File: src/rtl/mem_arb_if.sv
// Requester-side and memory-side signal bundle for mem_arb.
// The arbiter takes the slave view; requesters and the memory model take the master view.
interface mem_arb_if #(
    parameter int AW = 16,
    parameter int DW = 32
);
    logic [2:0]    req;
    logic [2:0]    we;
    logic [AW-1:0] addr0;
    logic [AW-1:0] addr1;
    logic [AW-1:0] addr2;
    logic [DW-1:0] wdata0;
    logic [DW-1:0] wdata1;
    logic [DW-1:0] wdata2;
    logic          hold;
    logic [2:0]    gnt;
    logic [2:0]    done;
    logic [DW-1:0] rdata;
    logic          busy;
    logic          mem_en;
    logic          mem_we;
    logic [AW-1:0] mem_addr;
    logic [DW-1:0] mem_wdata;
    logic [DW-1:0] mem_rdata;

    modport slave (
        input  req, we, addr0, addr1, addr2, wdata0, wdata1, wdata2, hold, mem_rdata,
        output gnt, done, rdata, busy, mem_en, mem_we, mem_addr, mem_wdata
    );

    modport master (
        output req, we, addr0, addr1, addr2, wdata0, wdata1, wdata2, hold, mem_rdata,
        input  gnt, done, rdata, busy, mem_en, mem_we, mem_addr, mem_wdata
    );
endinterface

File: src/rtl/mem_arb.sv
// mem_arb: serialises fetch, data and debug requesters onto one single-port memory.
// Define MEM_ARB_RR_EN for round-robin arbitration; otherwise fixed priority data > fetch > debug.
module mem_arb #(
    parameter int AW      = 16,
    parameter int DW      = 32,
    parameter int MEM_LAT = 2
) (
    input  logic     clk,
    input  logic     rst,
    mem_arb_if.slave bus
);

    typedef enum logic [1:0] {
        ST_IDLE  = 2'd0,
        ST_ISSUE = 2'd1,
        ST_WAIT  = 2'd2,
        ST_DONE  = 2'd3
    } state_t;

    localparam logic [3:0] LAT_LOAD = 4'(MEM_LAT - 1);

    state_t        state_q, state_d;
    logic [1:0]    win_q, win_d;
    logic          we_q, we_d;
    logic [3:0]    cnt_q, cnt_d;
    logic [2:0]    gnt_q, gnt_d;
    logic [2:0]    done_q, done_d;
    logic [DW-1:0] rdata_q, rdata_d;
    logic          busy_q, busy_d;
    logic          mem_en_q, mem_en_d;
    logic          mem_we_q, mem_we_d;
    logic [AW-1:0] mem_addr_q, mem_addr_d;
    logic [DW-1:0] mem_wdata_q, mem_wdata_d;
    logic [1:0]    sel_s;
    logic [AW-1:0] addr_sel_s;
    logic [DW-1:0] wdata_sel_s;
`ifdef MEM_ARB_RR_EN
    logic [1:0]    last_q, last_d;
`endif

`ifdef MEM_ARB_RR_EN
    function automatic logic [1:0] pick_rr(input logic [2:0] r, input logic [1:0] last);
        logic [1:0] o0;
        logic [1:0] o1;
        logic [1:0] o2;
        case (last)
            2'd0:    begin o0 = 2'd1; o1 = 2'd2; o2 = 2'd0; end
            2'd1:    begin o0 = 2'd2; o1 = 2'd0; o2 = 2'd1; end
            default: begin o0 = 2'd0; o1 = 2'd1; o2 = 2'd2; end
        endcase
        if (r[o0]) begin
            return o0;
        end else if (r[o1]) begin
            return o1;
        end else begin
            return o2;
        end
    endfunction
`else
    function automatic logic [1:0] pick_fixed(input logic [2:0] r);
        if (r[1]) begin
            return 2'd1;
        end else if (r[0]) begin
            return 2'd0;
        end else begin
            return 2'd2;
        end
    endfunction
`endif

    // Winner selection and routing of its address and write data.
    always_comb begin
`ifdef MEM_ARB_RR_EN
        sel_s = pick_rr(bus.req, last_q);
`else
        sel_s = pick_fixed(bus.req);
`endif
        case (sel_s)
            2'd0: begin
                addr_sel_s  = bus.addr0;
                wdata_sel_s = bus.wdata0;
            end
            2'd1: begin
                addr_sel_s  = bus.addr1;
                wdata_sel_s = bus.wdata1;
            end
            default: begin
                addr_sel_s  = bus.addr2;
                wdata_sel_s = bus.wdata2;
            end
        endcase
    end

    // Sequencer next state; outputs are computed for the state being entered so they stay registered.
    always_comb begin
        state_d     = state_q;
        win_d       = win_q;
        we_d        = we_q;
        cnt_d       = cnt_q;
        gnt_d       = gnt_q;
        done_d      = 3'b000;
        rdata_d     = rdata_q;
        mem_en_d    = 1'b0;
        mem_we_d    = 1'b0;
        mem_addr_d  = mem_addr_q;
        mem_wdata_d = mem_wdata_q;
`ifdef MEM_ARB_RR_EN
        last_d      = last_q;
`endif
        case (state_q)
            ST_IDLE: begin
                if (!bus.hold && (bus.req != 3'b000)) begin
                    state_d     = ST_ISSUE;
                    win_d       = sel_s;
                    we_d        = bus.we[sel_s];
                    gnt_d       = 3'b001 << sel_s;
                    mem_en_d    = 1'b1;
                    mem_we_d    = bus.we[sel_s];
                    mem_addr_d  = addr_sel_s;
                    mem_wdata_d = wdata_sel_s;
                end else begin
                    state_d = ST_IDLE;
                end
            end
            ST_ISSUE: begin
                // With MEM_LAT=1 the single WAIT cycle is the capture cycle, keeping done at T+2+MEM_LAT.
                cnt_d   = LAT_LOAD;
                state_d = ST_WAIT;
`ifdef MEM_ARB_RR_EN
                last_d  = win_q;
`endif
            end
            ST_WAIT: begin
                if (cnt_q == 4'd0) begin
                    state_d = ST_DONE;
                    done_d  = gnt_q;
                    if (!we_q) begin
                        rdata_d = bus.mem_rdata;
                    end else begin
                        rdata_d = rdata_q;
                    end
                end else begin
                    cnt_d = cnt_q - 4'd1;
                end
            end
            ST_DONE: begin
                state_d = ST_IDLE;
                gnt_d   = 3'b000;
            end
            default: begin
                state_d = ST_IDLE;
                gnt_d   = 3'b000;
            end
        endcase
        busy_d = (state_d != ST_IDLE);
    end

    // State and output registers with synchronous reset.
    always_ff @(posedge clk) begin
        if (rst) begin
            state_q     <= ST_IDLE;
            win_q       <= 2'd0;
            we_q        <= 1'b0;
            cnt_q       <= 4'd0;
            gnt_q       <= 3'b000;
            done_q      <= 3'b000;
            rdata_q     <= {DW{1'b0}};
            busy_q      <= 1'b0;
            mem_en_q    <= 1'b0;
            mem_we_q    <= 1'b0;
            mem_addr_q  <= {AW{1'b0}};
            mem_wdata_q <= {DW{1'b0}};
`ifdef MEM_ARB_RR_EN
            last_q      <= 2'd2;
`endif
        end else begin
            state_q     <= state_d;
            win_q       <= win_d;
            we_q        <= we_d;
            cnt_q       <= cnt_d;
            gnt_q       <= gnt_d;
            done_q      <= done_d;
            rdata_q     <= rdata_d;
            busy_q      <= busy_d;
            mem_en_q    <= mem_en_d;
            mem_we_q    <= mem_we_d;
            mem_addr_q  <= mem_addr_d;
            mem_wdata_q <= mem_wdata_d;
`ifdef MEM_ARB_RR_EN
            last_q      <= last_d;
`endif
        end
    end

    assign bus.gnt       = gnt_q;
    assign bus.done      = done_q;
    assign bus.rdata     = rdata_q;
    assign bus.busy      = busy_q;
    assign bus.mem_en    = mem_en_q;
    assign bus.mem_we    = mem_we_q;
    assign bus.mem_addr  = mem_addr_q;
    assign bus.mem_wdata = mem_wdata_q;

endmodule

File: src/flat_wrapper.sv
// flat-port wrapper written by rule: the top's interface ports become plain ports
module mem_arb_flat 
#(
    parameter int AW      = 16,
    parameter int DW      = 32,
    parameter int MEM_LAT = 2
)
  (clk, rst, bus_req, bus_we, bus_addr0, bus_addr1, bus_addr2, bus_wdata0, bus_wdata1, bus_wdata2, bus_hold, bus_mem_rdata, bus_gnt, bus_done, bus_rdata, bus_busy, bus_mem_en, bus_mem_we, bus_mem_addr, bus_mem_wdata);
  mem_arb_if #(.AW(AW), .DW(DW)) bus_i ();
  input  logic clk;
  input  logic rst;
  input wire logic [$bits(bus_i.req)-1:0] bus_req;
  input wire logic [$bits(bus_i.we)-1:0] bus_we;
  input wire logic [$bits(bus_i.addr0)-1:0] bus_addr0;
  input wire logic [$bits(bus_i.addr1)-1:0] bus_addr1;
  input wire logic [$bits(bus_i.addr2)-1:0] bus_addr2;
  input wire logic [$bits(bus_i.wdata0)-1:0] bus_wdata0;
  input wire logic [$bits(bus_i.wdata1)-1:0] bus_wdata1;
  input wire logic [$bits(bus_i.wdata2)-1:0] bus_wdata2;
  input wire logic [$bits(bus_i.hold)-1:0] bus_hold;
  input wire logic [$bits(bus_i.mem_rdata)-1:0] bus_mem_rdata;
  output wire logic [$bits(bus_i.gnt)-1:0] bus_gnt;
  output wire logic [$bits(bus_i.done)-1:0] bus_done;
  output wire logic [$bits(bus_i.rdata)-1:0] bus_rdata;
  output wire logic [$bits(bus_i.busy)-1:0] bus_busy;
  output wire logic [$bits(bus_i.mem_en)-1:0] bus_mem_en;
  output wire logic [$bits(bus_i.mem_we)-1:0] bus_mem_we;
  output wire logic [$bits(bus_i.mem_addr)-1:0] bus_mem_addr;
  output wire logic [$bits(bus_i.mem_wdata)-1:0] bus_mem_wdata;
  assign bus_i.req = bus_req;
  assign bus_i.we = bus_we;
  assign bus_i.addr0 = bus_addr0;
  assign bus_i.addr1 = bus_addr1;
  assign bus_i.addr2 = bus_addr2;
  assign bus_i.wdata0 = bus_wdata0;
  assign bus_i.wdata1 = bus_wdata1;
  assign bus_i.wdata2 = bus_wdata2;
  assign bus_i.hold = bus_hold;
  assign bus_i.mem_rdata = bus_mem_rdata;
  assign bus_gnt = bus_i.gnt;
  assign bus_done = bus_i.done;
  assign bus_rdata = bus_i.rdata;
  assign bus_busy = bus_i.busy;
  assign bus_mem_en = bus_i.mem_en;
  assign bus_mem_we = bus_i.mem_we;
  assign bus_mem_addr = bus_i.mem_addr;
  assign bus_mem_wdata = bus_i.mem_wdata;
  mem_arb #(.AW(AW), .DW(DW), .MEM_LAT(MEM_LAT)) u_core (.clk(clk), .rst(rst), .bus(bus_i));
endmodule
File: config.mk
export PLATFORM = ihp-sg13g2
export DESIGN_NAME = mem_arb_flat
export DESIGN_NICKNAME = d
export VERILOG_FILES = /design/src/rtl/mem_arb_if.sv /design/src/rtl/mem_arb.sv /design/src/flat_wrapper.sv
export SDC_FILE = /design/constraint.sdc
export NUM_CORES = 1
export LEC_CHECK = 0
export ABC_AREA = 1
export ABC_CLOCK_PERIOD_IN_PS = 1250
export BUFFER_PORTS_ARGS = -buffer_cell sg13g2_buf_2
export CORE_ASPECT_RATIO = 0.5
export CORE_UTILIZATION = 49
export DETAILED_ROUTE_END_ITERATION = 16
export GPL_TIMING_DRIVEN = 1
export PLACE_DENSITY = 0.83
export SYNTH_ARGS = -nofsm -noshare
export SYNTH_HDL_FRONTEND = slang
export SYNTH_SLANG_ARGS = --single-unit
File: constraint.sdc
create_clock -name clk -period 1.25 [get_ports clk]
set_input_delay 0.375 -clock clk [delete_from_list [all_inputs] [get_ports clk]]
set_output_delay 0.375 -clock clk [all_outputs]
set_load 0.01 [all_outputs]
==> results of run 1 <==
[path summary, 6_finish.rpt]
kind	startpoint	endpoint	slack, ns
setup / recovery	u_core.state_q[1]	u_core.bus.rdata[0]	0.13
hold / removal	u_core.bus.rdata[2]	u_core.bus.rdata[2]	0.29
setup reg to reg	u_core.state_q[1]	u_core.bus.rdata[0]	0.13
hold reg to reg	u_core.bus.rdata[2]	u_core.bus.rdata[2]	0.29
[cells by family after synthesis]
logic type,after synthesis,share of synthesized area
buffers and inverters,91,0.0829
AOI/OAI and AO/OA,87,0.0814
DFF,96,0.485
and+or+nand+nor,434,0.347
other,1,0.000749
xor gates and xnor gates,2,0.00299
[placed cells by master (no fill, tap or decap), types with 16 or more instances in the layout]
cell type,netlist,routed
o21ai_1,49,49
inv_1,36,36
a21oi_1,38,38
dfrbpq_1,96,96
nand3_1,86,86
buf_2,14,286
buf_16,0,16
nor2_1,136,136
nand2_1,195,195
buf_1,24,62
tiehi,1,96
[layer usage]
layer / track usage / part of all wire / vias up / routed length, µm
Metal5: 0 / 0 / - / 0
Metal4: 0.00100 / 0.036 / 0 / 931
Metal3: 0.145 / 0.37 / 154 / 9460
Metal2: 0.302 / 0.60 / 2542 / 15300
Metal1: - / - / 3081 / -
[registers in the layout, summed over array words and instances (netlist names), 2 cells and up]
| name | count |
|---|---|
| u_core.state_q | 2 |
| u_core.cnt_q | 4 |
| u_core.bus.gnt | 3 |
| u_core.bus.mem_addr | 16 |
| u_core.bus.done | 3 |
| u_core.bus.rdata | 32 |
| u_core.bus.mem_wdata | 32 |
[area by class of cell]
class	instances	area [µm²]
clock buffer	17	749
inverter	39	218
timing repair buffer	366	3400
multi-input combinational	523	4180
fill	938	4790
tie	96	697
sequential	96	4700
[cell usage after synthesis (5+ instances only)]
cell	number	area (µm²)
nand2_1	195	1420
nor2_1	136	987
dfrbpq_1	96	4700
nand3_1	86	780
o21ai_1	49	445
a21oi_1	38	345
inv_1	36	196
buf_1	24	174
buf_2	14	127
buf_8	9	212
nor2b_1	6	54.4
buf_4	5	72.6
[per-stage QoR]
step | cells | cell area (µm²) | power [mW] | setup TNS (ns) | util
floorplan | 806 | 10400 | 5.42 | 0 | -
global placement | 1120 | 13200 | 6.04 | -0.125 | 0.704
detailed placement | 1120 | 13200 | 6.09 | -0.208 | 0.704
CTS | 1137 | 13900 | 8.92 | 0 | 0.744
global route | 1137 | 13900 | 9.21 | 0 | 0.744
finish | 1137 | 13900 | 8.87 | 0 | 0.744
[where the power goes]
part	total (mW)	switching, mW	internal, mW
Clock	2.81	0.895	1.91
Sequential	4.69	0.118	4.57
Combinational	1.37	0.733	0.639
Total	8.87	1.75	7.12
[worst min-delay path: stages (launching register included)]
cell      delay, ns
dfrbpq_1       0.17
a21oi_1        0.04
nor2_1         0.04
==> metrics.txt, run 1 <==
# TYPE chip_impl_metric gauge
chip_impl_metric{name="grt_first_pass_wirelength",unit="µm"} 38800
chip_impl_info{name="critical-path-top-delay-family",value="simple AND/OR/NAND/NOR gates"} 1
chip_impl_metric{name="clk_pin_slew_worst_paths",unit="ns"} 0.03
chip_impl_info{name="run_status",value="finished, violations left"} 1
chip_impl_metric{name="worst-slew-pin-transition",unit="ns"} 0.177
chip_impl_metric{name="place_hpwl",unit="µm"} 21700
chip_impl_metric{name="final_net_count",unit=""} 1324
chip_impl_metric{name="globalRouteOverflowTotal",unit=""} 0
chip_impl_metric{name="core_region_area",unit="µm²"} 18700
chip_impl_metric{name="total_of_flip_flops_plus_latches_after_synthesis",unit=""} 96
chip_impl_metric{name="final.setup.worst_slack",unit="ns"} 0.126
chip_impl_metric{name="number_of_antenna_violations_at_the_first_check_in_global_routing",unit=""} 0
chip_impl_info{name="start_kind",value="flop"} 1
chip_impl_metric{name="clock_skew",unit="ns"} 0.0100
chip_impl_metric{name="die-height",unit="µm"} 134
chip_impl_metric{name="placement.setup.worst_slack",unit="ns"} -0.0358
chip_impl_metric{name="slew_headroom",unit=""} 0.929
chip_impl_metric{name="initialDrtViolationCount",unit=""} 344
chip_impl_info{name="timing.critical_path.to_type",value="flop"} 1
chip_impl_metric{name="worst-endpoint-required",unit="ns"} 1.43
chip_impl_info{name="worst_path_cell_trace",value="inv_2 > nor2_2 > nand2b_1 > nor2_2 > buf_8 > buf_1 > nand3_1 > nand2_1 > nor2_1"} 1
chip_impl_metric{name="max-clock-path-buffers",unit=""} 2
chip_impl_metric{name="timing.reg2reg.worst_path_depth",unit=""} 9
chip_impl_metric{name="routabilityCongestion",unit=""} 0.589
chip_impl_metric{name="grt_use_total",unit=""} 0.107
chip_impl_metric{name="cts_num_sinks",unit=""} 96
chip_impl_metric{name="dr_vias",unit=""} 5777
chip_impl_metric{name="drt-pass1-iter-count",unit=""} 4
chip_impl_metric{name="tap-cell-count",unit=""} 0
chip_impl_info{name="setup.worst_path.class",value="reg2reg"} 1
chip_impl_metric{name="fp.dieArea",unit="µm²"} 31500
chip_impl_info{name="critical-path-top-cell-by-count",value="nor2_2"} 1
chip_impl_metric{name="cts_max_level",unit=""} 4
chip_impl_metric{name="whs_path_depth",unit=""} 2
chip_impl_metric{name="post_route_cells_drive_above_1_share",unit=""} 0.291
chip_impl_metric{name="detail_route.wl_per_cell",unit="µm"} 22.6
chip_impl_metric{name="hold_viol",unit=""} 0
chip_impl_metric{name="power.density_cell_area",unit="nW/µm²"} 636
chip_impl_metric{name="synthesis.yosys.warnings",unit=""} 1
chip_impl_metric{name="hold_slack",unit="ns"} 0.287
chip_impl_metric{name="flow.area_growth_from_synthesis",unit="%"} 43.8
chip_impl_metric{name="diodes",unit=""} 0
chip_impl_metric{name="grt_start_max_net_pins",unit=""} 17
chip_impl_metric{name="netlist_area",unit="µm²"} 9700
chip_impl_info{name="cts_tree",value="done"} 1
chip_impl_metric{name="post_cts.resized_instances",unit=""} 0
chip_impl_metric{name="final_max_slew_viol_count",unit=""} 0
chip_impl_metric{name="min_period_over_period",unit=""} 0.899
chip_impl_metric{name="tritoncts_buffer_count",unit=""} 17
chip_impl_metric{name="vias_per_cell",unit=""} 5.08
chip_impl_metric{name="worst_path_largest_cell_delay",unit="ns"} 0.22
chip_impl_metric{name="vdd_drop_max",unit="mV"} 17.7
chip_impl_metric{name="placementRows",unit=""} 25
chip_impl_info{name="violations_in_the_final_reports",value="max-fanout violations"} 1
chip_impl_metric{name="initial_core_util",unit=""} 0.518
chip_impl_metric{name="maxClockFrequency",unit="GHz"} 0.890
chip_impl_metric{name="synth.avg_cell_area",unit="µm²"} 13.6
chip_impl_info{name="synth_flop_cell",value="dfrbpq_1"} 1
chip_impl_metric{name="vias_in_the_first_global_route",unit=""} 5776
chip_impl_metric{name="io_buffers",unit=""} 273
chip_impl_metric{name="post-cts-setup-buffer-count",unit=""} 0
chip_impl_metric{name="hold_fix_buffers_at_cts",unit=""} 0
chip_impl_metric{name="postRouteAntennaNets",unit=""} 0
chip_impl_info{name="cts.root.buffer_cell",value="buf_8"} 1
chip_impl_metric{name="setup_viol",unit=""} 0
chip_impl_metric{name="totalWireLength",unit="µm"} 25700
chip_impl_metric{name="timing.critical_path.buf_inv",unit=""} 3
chip_impl_metric{name="crit_fanout",unit=""} 8
chip_impl_metric{name="die_w",unit="µm"} 234
chip_impl_metric{name="clk_latency",unit="ns"} 0.30
chip_impl_metric{name="route.detailed.drc",unit=""} 0
chip_impl_metric{name="drv_cap",unit=""} 0
chip_impl_metric{name="worst-path-stages",unit=""} 9
chip_impl_info{name="rsz_0062_raised_after_global_routing",value="no"} 1
chip_impl_metric{name="minimum_clock_period_after_layout",unit="ns"} 1.12
chip_impl_metric{name="fanout_violations",unit=""} 1
chip_impl_metric{name="synthesis.instances",unit=""} 711
chip_impl_info{name="timing.hold.worst.class",value="reg2reg"} 1
chip_impl_metric{name="i_o_pin_total",unit=""} 274
chip_impl_metric{name="p_leak",unit="nW"} 388
chip_impl_metric{name="cp.arrival",unit="ns"} 1.30
chip_impl_metric{name="post_synth_num_cell_types",unit=""} 23
chip_impl_info{name="worst_path_max_delay_cell",value="dfrbpq_1"} 1
chip_impl_metric{name="synth_seq_area_share",unit=""} 0.485
Note: power is estimated with default switching activity, not from simulation.
==> inputs of run 2 (changes only) <==
--- a/config.mk
+++ b/config.mk
@@ -9,10 +9,12 @@
 export ABC_CLOCK_PERIOD_IN_PS = 1250
 export BUFFER_PORTS_ARGS = -buffer_cell sg13g2_buf_2
 export CORE_ASPECT_RATIO = 0.5
+export CORE_MARGIN = 20
 export CORE_UTILIZATION = 49
 export DETAILED_ROUTE_END_ITERATION = 16
 export GPL_TIMING_DRIVEN = 1
 export PLACE_DENSITY = 0.83
+export SETUP_SLACK_MARGIN = 0.4
 export SYNTH_ARGS = -nofsm -noshare
 export SYNTH_HDL_FRONTEND = slang
 export SYNTH_SLANG_ARGS = --single-unit
==> run 2 against run 1 <==
Compared with the run above:
- the flow still finishes with violations (max-fanout violations)
- fmax shrank 2.2%
- final area grew 22%
- die area increased by 5.9%
- critical endpoint is now u_core.bus.mem_we
- sequential cell count unchanged
- clock skew shrank 0.0044 ns
- critical path type unchanged
- clock-buffer cell count grew 15
- global-route usage increased by 0.91 points
- sequential share of layout area decreased by 5.6 points
- register-to-register slack got worse by 0.03 ns
==> metrics.txt, run 2 (synthesized netlist as in run 1, its figures left out) <==
# TYPE chip_impl_metric gauge
chip_impl_metric{name="vdd_drop_max",unit="mV"} 13.2
chip_impl_metric{name="final_net_count",unit=""} 1442
chip_impl_metric{name="cp.arrival",unit="ns"} 1.33
chip_impl_metric{name="clk_latency",unit="ns"} 0.30
chip_impl_metric{name="setup_viol",unit=""} 0
chip_impl_metric{name="placedInstanceArea",unit="µm²"} 13400
chip_impl_info{name="rsz_0062_raised_after_global_routing",value="yes"} 1
chip_impl_metric{name="max-clock-path-buffers",unit=""} 2
chip_impl_info{name="worst_path_max_delay_cell",value="dfrbpq_2"} 1
chip_impl_metric{name="worst-r2r-setup-slack",unit="ns"} 0.10
chip_impl_info{name="worst_path_cell_trace",value="buf_1 > nor3_2 > nand2_2 > buf_8 > buf_16 > buf_16 > nor2_2 > nand2_2 > inv_1"} 1
chip_impl_info{name="run_status",value="finished, violations left"} 1
chip_impl_metric{name="globalRouteOverflowTotal",unit=""} 0
chip_impl_metric{name="die_w",unit="µm"} 239
chip_impl_info{name="violations_in_the_final_reports",value="max-fanout violations"} 1
chip_impl_metric{name="timing.critical_path.buf_inv",unit=""} 5
chip_impl_metric{name="post_route_cells_drive_above_1_share",unit=""} 0.386
chip_impl_metric{name="hold_fix_buffers_at_cts",unit=""} 0
chip_impl_info{name="layout.cells.most_common_list",value="254 x buf_2, 189 x nand2_1, 149 x buf_1, 96 x tiehi, 95 x nor2_1"} 1
chip_impl_info{name="timing.hold.worst.class",value="reg2reg"} 1
chip_impl_metric{name="hold_slack",unit="ns"} 0.297
chip_impl_metric{name="power.density_cell_area",unit="nW/µm²"} 599
chip_impl_metric{name="worst-endpoint-required",unit="ns"} 1.43
chip_impl_metric{name="placementRows",unit=""} 25
chip_impl_metric{name="p_leak",unit="nW"} 325
chip_impl_metric{name="grt_start_max_net_pins",unit=""} 17
chip_impl_metric{name="crit_fanout",unit=""} 8
chip_impl_info{name="timing.critical_path.to_type",value="flop"} 1
chip_impl_info{name="layout_commonest_cell",value="buf_2"} 1
chip_impl_metric{name="clock_skew",unit="ns"} 0.00559
chip_impl_metric{name="fp.dieArea",unit="µm²"} 33300
chip_impl_metric{name="drt-pass1-iter-count",unit=""} 5
chip_impl_metric{name="i_o_pin_total",unit=""} 274
chip_impl_metric{name="dr_vias",unit=""} 7217
chip_impl_info{name="critical-path-top-delay-family",value="simple AND/OR/NAND/NOR gates"} 1
chip_impl_metric{name="maxClockFrequency",unit="GHz"} 0.870
chip_impl_metric{name="layout.core_utilization",unit=""} 0.905
chip_impl_info{name="setup.worst_path.class",value="reg2reg"} 1
chip_impl_metric{name="place_hpwl",unit="µm"} 21900
chip_impl_info{name="start_kind",value="flop"} 1
chip_impl_metric{name="flow.area_growth_from_synthesis",unit="%"} 75.3
chip_impl_metric{name="hold_viol",unit=""} 0
chip_impl_metric{name="detail_route.wl_per_cell",unit="µm"} 29.0
chip_impl_metric{name="vias_in_the_first_global_route",unit=""} 6341
chip_impl_metric{name="fanout_violations",unit=""} 1
chip_impl_metric{name="worst_path_largest_cell_delay",unit="ns"} 0.21
chip_impl_metric{name="worst-slew-pin-transition",unit="ns"} 0.219
chip_impl_metric{name="io_buffers",unit=""} 273
chip_impl_metric{name="vias_per_cell",unit=""} 5.68
chip_impl_info{name="cts_tree",value="done"} 1
chip_impl_metric{name="cts_max_level",unit=""} 4
chip_impl_metric{name="cts_num_sinks",unit=""} 96
chip_impl_metric{name="min_period_over_period",unit=""} 0.920
chip_impl_metric{name="minimum_clock_period_after_layout",unit="ns"} 1.15
chip_impl_metric{name="design_power_total",unit="mW"} 10.2
chip_impl_metric{name="postRouteAntennaNets",unit=""} 0
chip_impl_metric{name="tritoncts_buffer_count",unit=""} 17
chip_impl_metric{name="initialDrtViolationCount",unit=""} 666
chip_impl_metric{name="initial_core_util",unit=""} 0.516
chip_impl_metric{name="slew_headroom",unit=""} 0.913
chip_impl_metric{name="grt_use_total",unit=""} 0.116
chip_impl_metric{name="core_region_area",unit="µm²"} 18800
chip_impl_metric{name="final_max_slew_viol_count",unit=""} 0
chip_impl_metric{name="drv_cap",unit=""} 0
chip_impl_metric{name="clk_pin_slew_worst_paths",unit="ns"} 0.03
chip_impl_metric{name="layout.cell_area.non_filler",unit="µm²"} 17000
chip_impl_metric{name="die-height",unit="µm"} 139
chip_impl_metric{name="tap-cell-count",unit=""} 0
chip_impl_metric{name="diodes",unit=""} 0
chip_impl_metric{name="routabilityCongestion",unit=""} 0.604
chip_impl_metric{name="route.detailed.drc",unit=""} 0
chip_impl_metric{name="grt_first_pass_wirelength",unit="µm"} 45100
chip_impl_info{name="cts.root.buffer_cell",value="buf_8"} 1
chip_impl_metric{name="totalWireLength",unit="µm"} 36800
chip_impl_metric{name="setup_total_negative_slack",unit="ns"} 0
chip_impl_metric{name="number_of_antenna_violations_at_the_first_check_in_global_routing",unit=""} 0
run 2: final timing paths:
path,startpoint,end,cells after the start
max reg2reg,u_core.state_q[1],u_core.bus.mem_we,9
min,u_core.bus.gnt[0],u_core.bus.done[0],1
max,u_core.state_q[1],u_core.bus.mem_we,9
min reg2reg,u_core.bus.gnt[0],u_core.bus.done[0],1
run 2: what timing repair did:
action / 4_1_cts / 5_1_grt
setup buffers: 83 / 35
hold endpoints to repair: 0 / 0
pin swaps: 27 / 17
setup endpoints to repair: 183 / 184
resized for setup: 142 / 86
run 2: metrics by stage:
step | setup WS (ns) | std cells
after floorplan | 0.159 | 806
after global placement | 0.0383 | 1119
after detailed placement | -0.116 | 1120
after CTS | 0.218 | 1235
after global routing | 0.0593 | 1270
final | 0.101 | 1270
run 2: cell type report:
cell class | count | area (µm²)
fill | 502 | 1780
inverter | 39 | 229
timing repair buffer | 484 | 5950
clock buffer | 32 | 858
sequential | 96 | 4780
tie | 96 | 697
multi-input combinational | 523 | 4480
run 2: where the power goes:
part / switching (mW) / internal, mW / total [mW]
logic: 1.06 / 1.30 / 2.36
registers: 0.148 / 4.60 / 4.75
clock network: 1.03 / 2.05 / 3.08
run 2: metal layers:
metal   up-vias  routed length, µm  track usage
Metal1     3348                  -            -
Metal2     3389              20400        0.330
Metal3      474              12400        0.150
Metal4        6               3900      0.00769
Metal5        -                 30            0
==> inputs of run 3 (changes only) <==
--- a/config.mk
+++ b/config.mk
@@ -8,12 +8,15 @@
 export ABC_AREA = 1
 export ABC_CLOCK_PERIOD_IN_PS = 1250
 export BUFFER_PORTS_ARGS = -buffer_cell sg13g2_buf_2
+export CAP_MARGIN = 25
+export CELL_PAD_IN_SITES_DETAIL_PLACEMENT = 1
+export CELL_PAD_IN_SITES_GLOBAL_PLACEMENT = 1
 export CORE_ASPECT_RATIO = 0.5
 export CORE_MARGIN = 20
-export CORE_UTILIZATION = 49
+export CORE_UTILIZATION = 36
 export DETAILED_ROUTE_END_ITERATION = 16
 export GPL_TIMING_DRIVEN = 1
-export PLACE_DENSITY = 0.83
+export PLACE_DENSITY_LB_ADDON = 0.1
 export SETUP_SLACK_MARGIN = 0.4
 export SYNTH_ARGS = -nofsm -noshare
 export SYNTH_HDL_FRONTEND = slang
==> run 3 against run 2 <==
Compared with the run above:
- the flow still finishes with violations (max-fanout violations)
- hold slack better by 0.013 ns
- largest cell class unchanged
- critical path depth up 3
- sequential share of layout area down 0.28 points
- final area up 1.4%
- clock-buffer cell count unchanged
- utilization down 23 points
- critical path type unchanged
- critical endpoint is now u_core.cnt_q[1]
- worst setup slack better by 0.022 ns
- fmax up 1.9%
- global-route usage down 1.6 points
==> metrics.txt, run 3 (synthesized netlist as in run 1, its figures left out) <==
# TYPE chip_impl_metric gauge
chip_impl_metric{name="vias_in_the_first_global_route",unit=""} 6586
chip_impl_metric{name="core_region_area",unit="µm²"} 25400
chip_impl_metric{name="post_route_cells_drive_above_1_share",unit=""} 0.404
chip_impl_metric{name="clk_pin_slew_worst_paths",unit="ns"} 0.03
chip_impl_info{name="violations_in_the_final_reports",value="max-fanout violations"} 1
chip_impl_info{name="cts.root.buffer_cell",value="buf_8"} 1
chip_impl_metric{name="worst-r2r-setup-slack",unit="ns"} 0.12
chip_impl_metric{name="clock_skew",unit="ns"} 0.00858
chip_impl_metric{name="worst-slew-pin-transition",unit="ns"} 0.230
chip_impl_info{name="setup.worst_path.class",value="reg2reg"} 1
chip_impl_info{name="run_status",value="finished, violations left"} 1
chip_impl_info{name="worst_path_cell_trace",value="inv_2 > nor2_2 > buf_1 > buf_1 > buf_1 > buf_1 > buf_1 > buf_2 > nand2_2 > nand3_1 > nand2_2 > nor2_2"} 1
chip_impl_metric{name="max-clock-path-buffers",unit=""} 2
chip_impl_info{name="r2r_end",value="u_core.cnt_q[1]"} 1
chip_impl_metric{name="die_w",unit="µm"} 272
chip_impl_metric{name="cts_max_level",unit=""} 4
chip_impl_metric{name="final_max_slew_viol_count",unit=""} 0
chip_impl_info{name="rsz_0062_raised_after_global_routing",value="yes"} 1
chip_impl_metric{name="postRouteAntennaNets",unit=""} 0
chip_impl_metric{name="p_leak",unit="nW"} 523
chip_impl_metric{name="power.density_cell_area",unit="nW/µm²"} 595
chip_impl_info{name="layout_commonest_cell",value="buf_2"} 1
chip_impl_info{name="timing.critical_path.from",value="u_core.state_q[1]"} 1
chip_impl_metric{name="routabilityCongestion",unit=""} 0.587
chip_impl_metric{name="initial_core_util",unit=""} 0.382
chip_impl_metric{name="worst-endpoint-required",unit="ns"} 1.42
chip_impl_info{name="worst_path_max_delay_cell",value="dfrbpq_2"} 1
chip_impl_info{name="critical-path-top-delay-family",value="buffers and inverters"} 1
chip_impl_metric{name="globalRouteOverflowTotal",unit=""} 0
chip_impl_metric{name="dr_vias",unit=""} 6696
chip_impl_info{name="critical-path-top-cell-by-count",value="buf_1"} 1
chip_impl_metric{name="cts_num_sinks",unit=""} 96
chip_impl_info{name="rr_startpoint",value="u_core.state_q[1]"} 1
chip_impl_metric{name="vdd_drop_max",unit="mV"} 10.6
chip_impl_metric{name="grt_first_pass_wirelength",unit="µm"} 48600
chip_impl_metric{name="placement.setup.worst_slack",unit="ns"} -0.0514
chip_impl_metric{name="drt-pass1-iter-count",unit=""} 4
chip_impl_metric{name="final.setup.worst_slack",unit="ns"} 0.122
chip_impl_metric{name="totalWireLength",unit="µm"} 37100
chip_impl_metric{name="route.detailed.drc",unit=""} 0
chip_impl_metric{name="hold_fix_buffers_at_cts",unit=""} 0
chip_impl_metric{name="slew_headroom",unit=""} 0.908
chip_impl_metric{name="crit_fanout",unit=""} 3
chip_impl_info{name="timing.critical_path.to_type",value="flop"} 1
chip_impl_metric{name="fp.dieArea",unit="µm²"} 42500
chip_impl_metric{name="hold_viol",unit=""} 0
chip_impl_metric{name="minimum_clock_period_after_layout",unit="ns"} 1.13
chip_impl_metric{name="place_hpwl",unit="µm"} 24700
chip_impl_metric{name="drv_cap",unit=""} 0
chip_impl_metric{name="tritoncts_buffer_count",unit=""} 17
chip_impl_metric{name="setup_viol",unit=""} 0
chip_impl_metric{name="vias_per_cell",unit=""} 5.19
chip_impl_metric{name="placedInstanceArea",unit="µm²"} 13300
chip_impl_metric{name="final_net_count",unit=""} 1461
chip_impl_metric{name="grt_use_total",unit=""} 0.0997
chip_impl_info{name="endpoint",value="u_core.cnt_q[1]"} 1
chip_impl_metric{name="clk_latency",unit="ns"} 0.30
chip_impl_info{name="layout.cells.most_common_list",value="254 x buf_2, 184 x nand2_1, 166 x buf_1, 96 x tiehi, 86 x nand3_1"} 1
chip_impl_info{name="cts_tree",value="done"} 1
chip_impl_metric{name="worst-path-stages",unit=""} 12
chip_impl_metric{name="io_buffers",unit=""} 273
chip_impl_metric{name="grt_start_max_net_pins",unit=""} 17
chip_impl_info{name="timing.hold.worst.class",value="reg2reg"} 1
chip_impl_metric{name="timing.reg2reg.worst_path_depth",unit=""} 12
chip_impl_metric{name="maxClockFrequency",unit="GHz"} 0.887
chip_impl_metric{name="timing.critical_path.buf_inv",unit=""} 7
chip_impl_metric{name="min_period_over_period",unit=""} 0.902
chip_impl_info{name="start_kind",value="flop"} 1
chip_impl_metric{name="fanout_violations",unit=""} 1
chip_impl_metric{name="i_o_pin_total",unit=""} 274
chip_impl_metric{name="cp.arrival",unit="ns"} 1.30
chip_impl_metric{name="placementRows",unit=""} 29
chip_impl_metric{name="layout.cell_area.non_filler",unit="µm²"} 17200
chip_impl_metric{name="number_of_antenna_violations_at_the_first_check_in_global_routing",unit=""} 0
chip_impl_metric{name="tap-cell-count",unit=""} 0
chip_impl_metric{name="diodes",unit=""} 0
chip_impl_metric{name="layout.core_utilization",unit=""} 0.678
chip_impl_metric{name="die-height",unit="µm"} 156
chip_impl_metric{name="flow.area_growth_from_synthesis",unit="%"} 77.8
chip_impl_metric{name="initialDrtViolationCount",unit=""} 331
chip_impl_metric{name="detail_route.wl_per_cell",unit="µm"} 28.8
chip_impl_metric{name="worst_path_largest_cell_delay",unit="ns"} 0.21
run 3: timing repair:
item	CTS	global route
pin swaps	32	49
gates resized for setup	137	134
endpoints found under the setup margin	183	185
setup buffers	92	43
run 3: how the worst min path moves through the flow:
stage,endpoint,from,slack [ns],depth (start not counted)
detailed placement,u_core.bus.rdata[30],u_core.bus.rdata[30],0.27,2
CTS,u_core.bus.rdata[27],u_core.bus.rdata[27],0.30,2
floorplan,u_core.we_q,u_core.we_q,0.27,2
finish,u_core.we_q,u_core.we_q,0.31,2
global route,u_core.bus.mem_addr[11],rst,0.31,4
global placement,u_core.bus.rdata[30],u_core.bus.rdata[30],0.27,2
run 3: report_power, final:
part | switching, mW | internal, mW | total, mW
Combinational | 1.07 | 1.35 | 2.41
Clock | 1.03 | 2.05 | 3.08
Sequential | 0.148 | 4.61 | 4.76
run 3: tightest hold or removal path, cell delays in order, from the launching register on:
cell and delay, ns:
dfrbpq_1 0.18, nand3_1 0.05, nand2_1 0.05
run 3: final cells by class:
cell class,instances,area (µm²)
inverter,39,229
sequential,96,4800
timing repair buffer,503,6110
multi-input combinational,523,4540
clock buffer,32,858
tie,96,697
fill,1762,8180
run 3: per-stage QoR:
step / TNS, ns / cells / power [mW] / hold slack (ns)
6_report: 0 / 1289 / 10.3 / 0.310
5_1_grt: 0 / 1289 / 10.6 / 0.313
4_1_cts: 0 / 1246 / 9.70 / 0.297
3_5_place_dp: -0.334 / 1122 / 6.17 / 0.271
3_3_place_gp: -0.0139 / 1121 / 6.11 / 0.267
2_1_floorplan: 0 / 806 / 5.54 / 0.268
run 3: per-layer routing:
metal   wire length [µm]  share of wire  global-route usage  vias to the layer above
Metal5                 0              0                   0                        -
Metal4              1150          0.031             0.00582                        0
Metal3             11900           0.32               0.119                      138
Metal2             24000           0.65               0.296                     3176
Metal1                 -              -                   -                     3382
